**config.mk**
```make
export PLATFORM = asap7
export DESIGN_NAME = lsu_flat
export DESIGN_NICKNAME = d
export VERILOG_FILES = /design/src/rtl/lsu_pkg.sv /design/src/rtl/lsu_if.sv /design/src/rtl/lsu_align.sv /design/src/rtl/lsu.sv /design/src/flat_wrapper.sv
export SDC_FILE = /design/constraint.sdc
export NUM_CORES = 1
export LEC_CHECK = 0
export ABC_AREA = 1
export BUFFER_PORTS_ARGS = -buffer_cell BUFx2_ASAP7_75t_R
export CAP_MARGIN = 0
export CORE_ASPECT_RATIO = 0.5
export CORE_MARGIN = 1.2
export CORE_UTILIZATION = 50
export CORNER = WC
export CTS_CLUSTER_SIZE = 25
export DETAILED_ROUTE_END_ITERATION = 8
export GPL_TIMING_DRIVEN = 1
export PLACE_DENSITY = 0.75
export SLEW_MARGIN = 10
export SYNTH_ARGS = -nofsm -noshare
export SYNTH_HDL_FRONTEND = slang
export SYNTH_SLANG_ARGS = --single-unit
```
**constraint.sdc**
```tcl
# times in ps, capacitances in fF
create_clock -name clk -period 569 [get_ports clk]
set_clock_uncertainty 10 [all_clocks]
set_input_delay 170.7 -clock clk [delete_from_list [all_inputs] [get_ports clk]]
set_output_delay 170.7 -clock clk [all_outputs]
set_load 10 [all_outputs]
```
**src/rtl/lsu_pkg.sv**
```systemverilog
// Shared types for the load/store unit: access size, FSM state,
// latched request control fields and the alignment check.
package lsu_pkg;

  localparam int unsigned WORD_W = 32;
  localparam int unsigned LANE_W = 2;

  typedef enum logic [1:0] {
    SZ_BYTE = 2'b00,
    SZ_HALF = 2'b01,
    SZ_WORD = 2'b10
  } size_e;

  typedef enum logic [2:0] {
    IDLE,
    RD_REQ,
    RD_DATA,
    WR,
    RESP
  } state_e;

  typedef struct packed {
    logic  we;
    size_e size;
    logic  uns;
  } req_ctl_t;

  // Size 11, odd half, or non-word-aligned word.
  function automatic logic misaligned(input logic [1:0] size, input logic [LANE_W-1:0] lo);
    case (size)
      2'b00:   misaligned = 1'b0;
      2'b01:   misaligned = lo[0];
      2'b10:   misaligned = (lo != 2'b00);
      default: misaligned = 1'b1;
    endcase
  endfunction

endpackage

```
**src/rtl/lsu_if.sv**
```systemverilog
// Core request/response and memory-side bus of the LSU.
// master: the core and memory side; slave: the LSU.
interface lsu_if #(
  parameter int unsigned ADDR_WIDTH = 4
) ();
  logic                  req_valid;
  logic                  req_ready;
  logic                  req_we;
  logic [1:0]            req_size;
  logic                  req_unsigned;
  logic [ADDR_WIDTH+1:0] req_addr;
  logic [31:0]           req_wdata;
  logic                  resp_valid;
  logic [31:0]           resp_rdata;
  logic                  resp_err;
  logic                  memRead;
  logic                  memWrite;
  logic [ADDR_WIDTH-1:0] mem_address;
  logic [31:0]           mem_data_in;
  logic [31:0]           mem_data_out;

  modport master (
    output req_valid, req_we, req_size, req_unsigned, req_addr, req_wdata, mem_data_out,
    input  req_ready, resp_valid, resp_rdata, resp_err, memRead, memWrite, mem_address, mem_data_in
  );

  modport slave (
    input  req_valid, req_we, req_size, req_unsigned, req_addr, req_wdata, mem_data_out,
    output req_ready, resp_valid, resp_rdata, resp_err, memRead, memWrite, mem_address, mem_data_in
  );
endinterface

```
**src/rtl/lsu_align.sv**
```systemverilog
// Combinational lane logic: extracts and extends a byte/half from a
// memory word for loads, and merges store data into a word for RMW.
//   size, uns, lane : latched access size, zero-extend flag, addr[1:0]
//   rword           : word read from memory
//   wdata           : right-aligned store data
//   load_data       : extended load result
//   merged          : rword with addressed lanes replaced by wdata
module lsu_align
  import lsu_pkg::*;
(
  input  size_e              size,
  input  logic               uns,
  input  logic [LANE_W-1:0]  lane,
  input  logic [WORD_W-1:0]  rword,
  input  logic [WORD_W-1:0]  wdata,
  output logic [WORD_W-1:0]  load_data,
  output logic [WORD_W-1:0]  merged
);
  logic [4:0]        bsh;
  logic [4:0]        hsh;
  logic [7:0]        b;
  logic [15:0]       h;
  logic [WORD_W-1:0] mask;
  logic [WORD_W-1:0] ins;

  always_comb begin
    bsh       = {lane, 3'b000};
    hsh       = {lane[1], 4'b0000};
    b         = 8'(rword >> bsh);
    h         = 16'(rword >> hsh);
    load_data = rword;
    mask      = '1;
    ins       = wdata;
    case (size)
      SZ_BYTE: begin
        load_data = uns ? WORD_W'(b) : {{24{b[7]}}, b};
        mask      = 32'h0000_00FF << bsh;
        ins       = WORD_W'(wdata[7:0]) << bsh;
      end
      SZ_HALF: begin
        load_data = uns ? WORD_W'(h) : {{16{h[15]}}, h};
        mask      = 32'h0000_FFFF << hsh;
        ins       = WORD_W'(wdata[15:0]) << hsh;
      end
      default: ;
    endcase
    merged = (rword & ~mask) | (ins & mask);
  end
endmodule

```
**src/rtl/lsu.sv**
```systemverilog
// Load/store unit: accepts one core request at a time, performs the
// memory access (read, write, or read-modify-write for sub-word
// stores) and returns a one-cycle response pulse.
//   clk, rst : clock, synchronous active-high reset
//   bus      : request/response and memory ports (lsu_if.slave)
module lsu
  import lsu_pkg::*;
#(
  parameter int unsigned ADDR_WIDTH = 4,
  parameter int unsigned WORD_WIDTH = 32
) (
  input  logic clk,
  input  logic rst,
  lsu_if.slave bus
);
  localparam int unsigned BA_W = ADDR_WIDTH + 2;
  localparam int unsigned W    = WORD_WIDTH;

  state_e          state_q, state_d;
  req_ctl_t        ctl_q;
  logic [BA_W-1:0] addr_q;
  logic [W-1:0]    wdata_q;
  logic            latch;

  logic            mem_read_q, mem_read_d;
  logic            mem_write_q, mem_write_d;
  logic [W-1:0]    mem_data_in_q, mem_data_in_d;
  logic            resp_valid_q, resp_valid_d;
  logic            resp_err_q, resp_err_d;
  logic [W-1:0]    resp_rdata_q, resp_rdata_d;

  logic [W-1:0]    load_data;
  logic [W-1:0]    merged;

  lsu_align u_align (
    .size      (ctl_q.size),
    .uns       (ctl_q.uns),
    .lane      (addr_q[1:0]),
    .rword     (bus.mem_data_out),
    .wdata     (wdata_q),
    .load_data (load_data),
    .merged    (merged)
  );

  // Next state plus the registered strobe/response values for the next cycle.
  always_comb begin
    state_d       = state_q;
    latch         = 1'b0;
    mem_read_d    = 1'b0;
    mem_write_d   = 1'b0;
    mem_data_in_d = '0;
    resp_valid_d  = 1'b0;
    resp_err_d    = 1'b0;
    resp_rdata_d  = '0;
    case (state_q)
      IDLE: begin
        if (bus.req_valid) begin
          latch = 1'b1;
          if (misaligned(bus.req_size, bus.req_addr[1:0])) begin
            state_d      = RESP;
            resp_valid_d = 1'b1;
            resp_err_d   = 1'b1;
          end else if (!bus.req_we || (bus.req_size != SZ_WORD)) begin
            // Loads and sub-word stores both start with a read.
            state_d    = RD_REQ;
            mem_read_d = 1'b1;
          end else begin
            state_d       = WR;
            mem_write_d   = 1'b1;
            mem_data_in_d = bus.req_wdata;
          end
        end
      end
      RD_REQ:  state_d = RD_DATA;
      RD_DATA: begin
        if (ctl_q.we) begin
          state_d       = WR;
          mem_write_d   = 1'b1;
          mem_data_in_d = merged;
        end else begin
          state_d      = RESP;
          resp_valid_d = 1'b1;
          resp_rdata_d = load_data;
        end
      end
      WR: begin
        state_d      = RESP;
        resp_valid_d = 1'b1;
      end
      RESP:    state_d = IDLE;
      default: state_d = IDLE;
    endcase
  end

  always_ff @(posedge clk) begin
    if (rst) begin
      state_q       <= IDLE;
      ctl_q         <= '0;
      addr_q        <= '0;
      wdata_q       <= '0;
      mem_read_q    <= 1'b0;
      mem_write_q   <= 1'b0;
      mem_data_in_q <= '0;
      resp_valid_q  <= 1'b0;
      resp_err_q    <= 1'b0;
      resp_rdata_q  <= '0;
    end else begin
      state_q       <= state_d;
      mem_read_q    <= mem_read_d;
      mem_write_q   <= mem_write_d;
      mem_data_in_q <= mem_data_in_d;
      resp_valid_q  <= resp_valid_d;
      resp_err_q    <= resp_err_d;
      resp_rdata_q  <= resp_rdata_d;
      if (latch) begin
        ctl_q   <= '{we: bus.req_we, size: size_e'(bus.req_size), uns: bus.req_unsigned};
        addr_q  <= bus.req_addr;
        wdata_q <= bus.req_wdata;
      end
    end
  end

  assign bus.req_ready   = (state_q == IDLE) && !rst;
  assign bus.memRead     = mem_read_q;
  assign bus.memWrite    = mem_write_q;
  assign bus.mem_address = addr_q[BA_W-1:2];
  assign bus.mem_data_in = mem_data_in_q;
  assign bus.resp_valid  = resp_valid_q;
  assign bus.resp_err    = resp_err_q;
  assign bus.resp_rdata  = resp_rdata_q;
endmodule

```
**src/flat_wrapper.sv**
```systemverilog
// flat-port wrapper written by rule: the top's interface ports become plain ports
module lsu_flat import lsu_pkg::*;
#(
  parameter int unsigned ADDR_WIDTH = 4,
  parameter int unsigned WORD_WIDTH = 32
)
  (clk, rst, bus_req_valid, bus_req_we, bus_req_size, bus_req_unsigned, bus_req_addr, bus_req_wdata, bus_mem_data_out, bus_req_ready, bus_resp_valid, bus_resp_rdata, bus_resp_err, bus_memRead, bus_memWrite, bus_mem_address, bus_mem_data_in);
  lsu_if #(.ADDR_WIDTH(ADDR_WIDTH)) bus_i ();
  input  logic clk;
  input  logic rst;
  input wire logic [$bits(bus_i.req_valid)-1:0] bus_req_valid;
  input wire logic [$bits(bus_i.req_we)-1:0] bus_req_we;
  input wire logic [$bits(bus_i.req_size)-1:0] bus_req_size;
  input wire logic [$bits(bus_i.req_unsigned)-1:0] bus_req_unsigned;
  input wire logic [$bits(bus_i.req_addr)-1:0] bus_req_addr;
  input wire logic [$bits(bus_i.req_wdata)-1:0] bus_req_wdata;
  input wire logic [$bits(bus_i.mem_data_out)-1:0] bus_mem_data_out;
  output wire logic [$bits(bus_i.req_ready)-1:0] bus_req_ready;
  output wire logic [$bits(bus_i.resp_valid)-1:0] bus_resp_valid;
  output wire logic [$bits(bus_i.resp_rdata)-1:0] bus_resp_rdata;
  output wire logic [$bits(bus_i.resp_err)-1:0] bus_resp_err;
  output wire logic [$bits(bus_i.memRead)-1:0] bus_memRead;
  output wire logic [$bits(bus_i.memWrite)-1:0] bus_memWrite;
  output wire logic [$bits(bus_i.mem_address)-1:0] bus_mem_address;
  output wire logic [$bits(bus_i.mem_data_in)-1:0] bus_mem_data_in;
  assign bus_i.req_valid = bus_req_valid;
  assign bus_i.req_we = bus_req_we;
  assign bus_i.req_size = bus_req_size;
  assign bus_i.req_unsigned = bus_req_unsigned;
  assign bus_i.req_addr = bus_req_addr;
  assign bus_i.req_wdata = bus_req_wdata;
  assign bus_i.mem_data_out = bus_mem_data_out;
  assign bus_req_ready = bus_i.req_ready;
  assign bus_resp_valid = bus_i.resp_valid;
  assign bus_resp_rdata = bus_i.resp_rdata;
  assign bus_resp_err = bus_i.resp_err;
  assign bus_memRead = bus_i.memRead;
  assign bus_memWrite = bus_i.memWrite;
  assign bus_mem_address = bus_i.mem_address;
  assign bus_mem_data_in = bus_i.mem_data_in;
  lsu #(.ADDR_WIDTH(ADDR_WIDTH), .WORD_WIDTH(WORD_WIDTH)) u_core (.clk(clk), .rst(rst), .bus(bus_i));
endmodule
```
==> results of run 1 <==
[worst max-delay path, cell delays in order (launching register included)]
cell	delay [ps]
DFFHQNx1	89
AND2x2	45
NAND2x1	28
NOR2x1	30
BUFx3	53
[cell usage in the layout (no fill, tap or decap)]
master / instances
AND2x2: 8
AND3x1: 4
AND4x1: 1
AO21x1: 3
AO22x1: 4
AOI21x1: 144
AOI22x1: 1
BUFx10: 16
BUFx2: 159
BUFx24: 4
BUFx3: 6
BUFx4: 1
BUFx4f: 1
BUFx5: 4
BUFx6f: 1
CKINVDCx5p33: 1
DFFHQNx1: 112
DFFHQNx2: 1
INVx1: 131
INVx2: 3
INVx3: 3
INVx5: 5
INVx6: 1
NAND2x1: 63
NAND2x2: 4
NAND3x1: 34
NOR2x1: 27
NOR2x2: 1
NOR3x1: 2
OA211x2: 1
OA21x2: 24
OA22x2: 15
OAI21x1: 87
OAI22x1: 2
OR2x2: 7
OR3x1: 3
[power breakdown]
group | internal [uW] | switching [uW] | leakage (uW) | total, uW
combinational | 37.2 | 76.8 | 0.889 | 115
sequential | 198 | 10.6 | 0.298 | 209
clock | 162 | 89.4 | 0.127 | 252
total | 398 | 177 | 1.31 | 576
[registers in the layout, summed over array words and instances, names as in the netlist]
signal	cells
u_core.bus.memRead	1
u_core.bus.resp_rdata	32
u_core.addr_q	6
u_core.bus.memWrite	1
u_core.bus.resp_valid	1
u_core.state_q	3
u_core.ctl_q	4
u_core.bus.resp_err	1
u_core.wdata_q	32
u_core.bus.mem_data_in	32
[kinds of logic (layout without fill, tap and decap cells)]
logic type / count (synthesis) / count (layout) / synth area share
AND/OR/NAND/NOR: 154 / 154 / 0.178
buffers and inverters: 189 / 336 / 0.110
AO/OA/AOI/OAI: 281 / 281 / 0.356
flip-flops: 113 / 113 / 0.357
[stage by stage]
| step | cells | cell area [sq um] | util |
|---|---|---|---|
| floorplan | 737 | 92.4 | - |
| global placement | 921 | 103 | 0.568 |
| detailed placement | 921 | 103 | 0.568 |
| CTS | 954 | 109 | 0.604 |
| global route | 954 | 109 | 0.604 |
| finish | 954 | 109 | 0.604 |
[final timing paths]
| kind | cells past startpoint | startpoint | slack [ps] | to |
|---|---|---|---|---|
| setup / recovery | 4 | u_core.state_q[0] | 18 | bus_req_ready |
| hold / removal | 1 | u_core.wdata_q[16] | 66 | u_core.wdata_q[16] |
| setup reg to reg | 8 | u_core.ctl_q[2] | 76 | u_core.bus.mem_data_in[3] |
| hold reg to reg | 1 | u_core.wdata_q[16] | 66 | u_core.wdata_q[16] |
[routing by layer]
metal | track usage | part of all wire | up-vias
M1 | - | - | 2650
M2 | 0.252 | 0.41 | 3588
M3 | 0.165 | 0.40 | 437
M4 | 0.0469 | 0.14 | 104
M5 | 0.0353 | 0.048 | 0
M6 | 0 | 0 | 0
M7 | 0 | 0 | -
[cell type report]
| cell class | instances | share of cell area |
|---|---|---|
| timing repair buffer | 170 | 0.116 |
| clock inverter | 10 | 0.0107 |
| sequential | 113 | 0.301 |
| multi-input combinational | 435 | 0.451 |
| tap | 70 | 0.0187 |
| inverter | 134 | 0.0540 |
| clock buffer | 22 | 0.0479 |
[what timing repair did]
item	4_1_cts	5_1_grt
setup buffers	1	0
resized for setup	0	1
hold buffers	0	0
endpoints found under the setup margin	1	1
==> impl_metrics.yaml, run 1 <==
yosys:
  synth_cells: 737
  synth_area_sq_um: 92.4
  synth_cell_types: 28
  synth_top_cell_by_area: "DFFHQNx1"
  synth.net_count: 814
  synthTopCellsByCount: "144 x AOI21x1, 132 x INVx1, 113 x DFFHQNx1, 87 x OAI21x1, 63 x NAND2x1"
  avgSynthCellArea_sq_um: 0.125
  synth_top_area_share: 0.357
  synth_warnings: 1
  async_flop_share: 0
  synth_ff_type: "DFFHQNx1"
  synth_seq_area_share: 0.357
  synth_most_common_cell: "AOI21x1"
  synth_seq_cells: 113
  yosys-top-cells-area: "DFFHQNx1 36%, AOI21x1 18%, OAI21x1 11%"
clocking:
  cts_sinks: 113
  cts.clk_slew.worst_paths_ps: 24
  clk_latency_ps: 123
  clockBufferDepth: 2
  cts-htree-levels: 4
  tritoncts: "built"
  ctsRootBufferMaster: "BUFx4"
  cts_buffers: 17
cells_and_area:
  fin_nets: 948
  seqCellArea_sq_um: 33.0
  n_fill_cell: 1015
  area_growth_syn_to_layout_pct: 18.4
  multi_input_area_sq_um: 49.3
  antennaDiodeCount: 0
  drive_above_1_share: 0.301
routing:
  wl_per_cell_microns: 2.27
  drt-m2-wl_microns: 893
  wl_m4_microns: 294
  drcViolationCount: 0
  wl_m3_microns: 874
  detail-route-antenna-nets: 0
  first_pass_iters: 4
  routed_wl_mm: 2.17
  drtIter0Drc: 122
  via_per_inst: 7.11
  dr_total_vias: 6779
setup_path:
  cp-end-kind: "output pin"
  cp_data_arrival_time_ps: 370
  cp-start-kind: "register"
  crit_required_ps: 388
  path_class: "reg2out"
  crit_fanout: 3
global_routing:
  grt-ovfl-total: 0
  grt_pass1_vias: 6259
  grt_max_degree: 45
  grt_usage: 0.101
  grt_first_pass_wirelength_mm: 3.30
timing:
  max_slew.worst_pin.slew_ps: 254
  hold_slack_ps: 65.9
  clock.fmax_ghz: 1.82
  hold_viol_final: 0
  finalSetupTns_ps: 0
  drv_slew: 0
  fin_ws_ps: 18.4
  period_minus_slack_ps: 551
  rsz0062_at_grt: "false"
  finalSetupViolations: 0
  fin_crit_sh: 0.968
  slew_headroom: 0.206
pwr:
  p_leak_uw: 1.31
  ir_worst_vdd_v: 0.00205
  p_per_area_nw_per_um2: 5270
  power_uw: 576
hold_path:
  hp-class: "reg2reg"
status:
  status: "finished clean"
floorplanning:
  core_sq_um: 181
  fp.dieW_microns: 21.6
  die_h_microns: 12.0
  initial_core_util: 0.510
  rows: 35
  die_area_sq_um: 260
  ioPinCount: 150
run:
  maxCapViolations: 0
placement:
  hpwl_mm: 1.72
  dp_slack_ps: 58.4
  gp_congestion: 0.567
  io_buffers: 149
Note: power is estimated with default switching activity, not from simulation.
==> run 2: changes to the inputs <==
--- a/config.mk
+++ b/config.mk
@@ -8,14 +8,16 @@
 export ABC_AREA = 1
 export BUFFER_PORTS_ARGS = -buffer_cell BUFx2_ASAP7_75t_R
 export CAP_MARGIN = 0
+export CELL_PAD_IN_SITES_DETAIL_PLACEMENT = 1
+export CELL_PAD_IN_SITES_GLOBAL_PLACEMENT = 1
 export CORE_ASPECT_RATIO = 0.5
 export CORE_MARGIN = 1.2
-export CORE_UTILIZATION = 50
+export CORE_UTILIZATION = 43
 export CORNER = WC
 export CTS_CLUSTER_SIZE = 25
 export DETAILED_ROUTE_END_ITERATION = 8
 export GPL_TIMING_DRIVEN = 1
-export PLACE_DENSITY = 0.75
+export PLACE_DENSITY_LB_ADDON = 0.1
 export SLEW_MARGIN = 10
 export SYNTH_ARGS = -nofsm -noshare
 export SYNTH_HDL_FRONTEND = slang
==> impl_metrics.yaml, run 2 (synthesized netlist as in run 1, its figures left out) <==
setup_path:
  crit_fanout: 3
  crit_required_ps: 388
  cp_data_arrival_time_ps: 367
  cp-end-kind: "output pin"
  crit_path_start: "u_core.state_q[0]"
  path_class: "reg2out"
  cp-start-kind: "register"
  r2r-start: "u_core.ctl_q[2]"
pwr:
  p_per_area_nw_per_um2: 5240
  ir_worst_vdd_v: 0.00194
  p_leak_uw: 1.30
timing:
  fin_crit_sh: 0.963
  clock.fmax_ghz: 1.82
  rsz0062_at_grt: "false"
  finalSetupTns_ps: 0
  finalSetupViolations: 0
  hold_viol_final: 0
  period_minus_slack_ps: 548
  max_slew.worst_pin.slew_ps: 262
  fin_ws_ps: 20.9
  slew_headroom: 0.183
  drv_slew: 0
global_routing:
  grt-ovfl-total: 0
  grt_pass1_vias: 6314
  grt_first_pass_wirelength_mm: 3.66
  grt_usage: 0.101
  grt_max_degree: 50
routing:
  routed_wl_mm: 2.44
  dr_total_vias: 6938
  first_pass_iters: 4
  detail-route-antenna-nets: 0
  wl_per_cell_microns: 2.54
  via_per_inst: 7.24
  drtIter0Drc: 125
  drcViolationCount: 0
floorplanning:
  fp.dieW_microns: 23.1
  die_h_microns: 12.8
  initial_core_util: 0.447
  core_sq_um: 207
  rows: 37
  die_area_sq_um: 295
  ioPinCount: 150
placement:
  gp_congestion: 0.552
  place_area_sq_um: 103
  hpwl_mm: 1.89
  dp_slack_ps: 59.8
  place_inst: 925
  io_buffers: 149
cells_and_area:
  fin_util: 0.528
  fin_nets: 948
  fin_area_sq_um: 109
  antennaDiodeCount: 0
  mostFrequentLayoutCell: "BUFx2"
  final_cell_count_no_fill: 958
  drive_above_1_share: 0.302
  most-common-layout-cells: "163 x BUFx2, 144 x AOI21x1, 131 x INVx1, 111 x DFFHQNx1, 87 x OAI21x1"
  area_growth_syn_to_layout_pct: 18.0
clocking:
  cts-htree-levels: 4
  cts_buffers: 17
  tritoncts: "built"
  cts_sinks: 113
  hold_buffers: 0
  ctsRootBufferMaster: "BUFx4"
  clockBufferDepth: 2
  clk_latency_ps: 124
  cts.clk_slew.worst_paths_ps: 22
hold_path:
  hp-class: "reg2reg"
  min_from: "u_core.wdata_q[21]"
status:
  status: "finished clean"
run:
  maxCapViolations: 0
-- run 2: cell types whose count changed in the layout (fill, tap and decap cells not counted) --
cell and delta:
DFFHQNx1 -1, BUFx5 -1, INVx3 -1, INVx5 -4, DFFHQNx2 +1, BUFx2 +4, CKINVDCx5p33 -1, INVx6 -1
BUFx10 +5, BUFx4f +2, BUFx24 -2, BUFx3 -1
-- run 2: what timing repair did --
action | CTS | global route
endpoints found under the setup margin | 1 | 1
setup buffers | 1 | 0
gates resized for setup | 0 | 1
-- run 2: per-stage QoR --
step / total power [uW] / hold WS [ps]
finish: 572 / 66.7
global route: 587 / 65.4
CTS: 573 / 66.9
detailed placement: 331 / 66.6
global placement: 330 / 65.7
floorplan: 308 / 63.7
-- run 2: worst paths after layout --
check / to / slack (ps) / cells after the start
hold reg to reg: u_core.wdata_q[21] / 67 / 1
setup reg to reg: u_core.bus.mem_data_in[3] / 76 / 6
hold / removal: u_core.wdata_q[21] / 67 / 1
setup / recovery: bus_req_ready / 21 / 4
-- run 2: final cells by class --
type	count	area (sq um)
inverter	134	5.90
sequential	113	33.0
timing repair buffer	170	12.7
tap	74	2.16
multi-input combinational	435	49.3
fill	1441	97.6
clock inverter	3	0.248
clock buffer	29	5.76
-- run 2: power by group --
group / leakage (uW) / total (uW) / switching [uW] / internal, uW
clock: 0.122 / 246 / 80.5 / 165
sequential: 0.299 / 209 / 10.7 / 198
combinational: 0.884 / 116 / 78.0 / 37.6
total: 1.30 / 572 / 169 / 401
-- run 2: critical path: stages, from the launching register on --
cell      delay, ps
DFFHQNx1         88
AND2x2           45
NAND2x1          28
NOR2x1           29
BUFx3            52
-- run 2: per-layer routing --
layer	up-vias	wire length [microns]	track usage
M1	2650	-	-
M2	3754	1120	0.269
M3	430	941	0.158
M4	104	283	0.0433
M5	0	92	0.0296
M6	0	0	0
M7	-	0	0
==> run 3: changes to the inputs <==
--- a/config.mk
+++ b/config.mk
@@ -14,6 +14,7 @@
 export CORE_MARGIN = 1.2
 export CORE_UTILIZATION = 43
 export CORNER = WC
+export CTS_BUF_LIST = BUFx16f_ASAP7_75t_R
 export CTS_CLUSTER_SIZE = 25
 export DETAILED_ROUTE_END_ITERATION = 8
 export GPL_TIMING_DRIVEN = 1
==> impl_metrics.yaml, run 3 (synthesized netlist as in run 1, its figures left out) <==
pwr:
  p_clk_frac: 0.458
  p_leak_uw: 1.33
  ir_worst_vdd_v: 0.00243
  sw_frac_of_total: 0.301
  power_uw: 603
  p_sw_uw: 182
  power_frac_comb: 0.193
  seqPwrFrac: 0.349
  p_per_area_nw_per_um2: 5490
  p_int_uw: 420
global_routing:
  grt_usage: 0.101
  grt_first_pass_wirelength_mm: 3.66
  grt_pass1_vias: 6327
  grt_max_degree: 50
  grt-ovfl-total: 0
floorplanning:
  rows: 37
  die_h_microns: 12.8
  initial_core_util: 0.447
  fp.dieW_microns: 23.1
  ioPinCount: 150
  die_area_sq_um: 295
  core_sq_um: 207
clocking:
  hold_buffers: 0
  cts.clk_slew.worst_paths_ps: 16
  post_cts_resize_count: 0
  cts_setup_buffers: 0
  tritoncts: "built"
  cts_buffers: 17
  cts-htree-levels: 4
  cts_sinks: 113
  clockBufferDepth: 2
  clk_latency_ps: 84
  ctsRootBufferMaster: "BUFx16f"
timing:
  clock.fmax_ghz: 1.87
  slew_headroom: 0.184
  rsz0062_at_grt: "false"
  max_slew.worst_pin.slew_ps: 261
  finalSetupViolations: 0
  hold_viol_final: 0
  drv_slew: 0
  period_minus_slack_ps: 535
  fin_ws_ps: 34.2
  fin_crit_sh: 0.940
  finalSetupTns_ps: 0
setup_path:
  r2r-end: "u_core.bus.mem_data_in[3]"
  r2r-start: "u_core.ctl_q[2]"
  crit_required_ps: 388
  cp-start-kind: "register"
  path_class: "reg2out"
  cp_data_arrival_time_ps: 354
  crit_fanout: 5
  reg2reg_slack_ps: 78
  cp-end-kind: "output pin"
  reg2regPathDepth: 6
hold_path:
  min_from: "u_core.wdata_q[21]"
  min_to: "u_core.wdata_q[21]"
  hp-class: "reg2reg"
  whs_path_depth: 1
routing:
  via_per_inst: 7.22
  drcViolationCount: 0
  wl_m3_microns: 928
  routed_wl_mm: 2.43
  first_pass_iters: 4
  dr_total_vias: 6912
  drtIter0Drc: 122
  wl_m4_microns: 286
  detail-route-antenna-nets: 0
  wl_per_cell_microns: 2.54
  drt-m2-wl_mm: 1.12
cells_and_area:
  mostFrequentLayoutCell: "BUFx2"
  drive_above_1_share: 0.299
  area_growth_syn_to_layout_pct: 18.9
  antennaDiodeCount: 0
  most-common-layout-cells: "161 x BUFx2, 144 x AOI21x1, 133 x INVx1, 111 x DFFHQNx1, 87 x OAI21x1"
  n_fill_cell: 1453
  fin_nets: 947
placement:
  io_buffers: 149
  hpwl_mm: 1.89
  dp_slack_ps: 59.8
  gp_congestion: 0.552
run:
  maxCapViolations: 0
status:
  status: "finished clean"
## run 3: changes by cell type in the layout (fill, tap and decap cells not counted), moves of 2 or more
cell / change
BUFx10: -21
BUFx16f: +19
BUFx2: -2
BUFx24: -2
BUFx4f: -3
INVx1: +2
INVx2: +8
## run 3: cell type report
class                      instances  area [sq um]  area share
clock inverter                    13         0.802     0.00730
tap                               74          2.16      0.0196
timing repair buffer             169          12.6       0.115
inverter                         134          5.90      0.0538
multi-input combinational        435          49.3       0.449
clock buffer                      19          6.09      0.0555
sequential                       113          33.0       0.300
## run 3: how the worst max path moves through the flow
stage | to | slack, ps | start | cells after the start
finish | bus_req_ready | 34 | u_core.state_q[2] | 4
global route | bus_req_ready | 26 | u_core.state_q[2] | 4
CTS | bus_req_ready | 32 | u_core.state_q[2] | 4
detailed placement | bus_req_ready | 60 | rst | 5
global placement | bus_req_ready | 61 | rst | 5
floorplan | bus_req_ready | 0.02 | rst | 4
## run 3: critical path: stages, from the launching register on
cell,delay (ps)
DFFHQNx1,98
AND2x2,51
NAND2x1,29
NOR2x1,29
BUFx2,61
## run 3: per-layer routing
metal,part of all wire,vias up,global-route usage
M6,0,0,0
M1,-,2648,-
M5,0.038,0,0.0296
M4,0.12,102,0.0467
M3,0.38,425,0.159
M2,0.46,3737,0.264
M7,0,-,0
## run 3: per-stage QoR
stage          hold WS [ps]  cells   util  instance area (sq um)
2_1_floorplan          63.7    737      -                   92.4
3_3_place_gp           65.7    925  0.498                    103
3_5_place_dp           66.6    925  0.498                    103
4_1_cts                66.7    957  0.532                    110
5_1_grt                70.6    957  0.532                    110
6_report               66.6    957  0.532                    110
## run 3: power by group through the flow
stage	clock, uW	sequential, uW	combinational, uW
floorplan	0	212	95.7
global placement	0	215	115
detailed placement	0	215	116
CTS	278	211	117
global route	285	211	122
finish	276	211	116
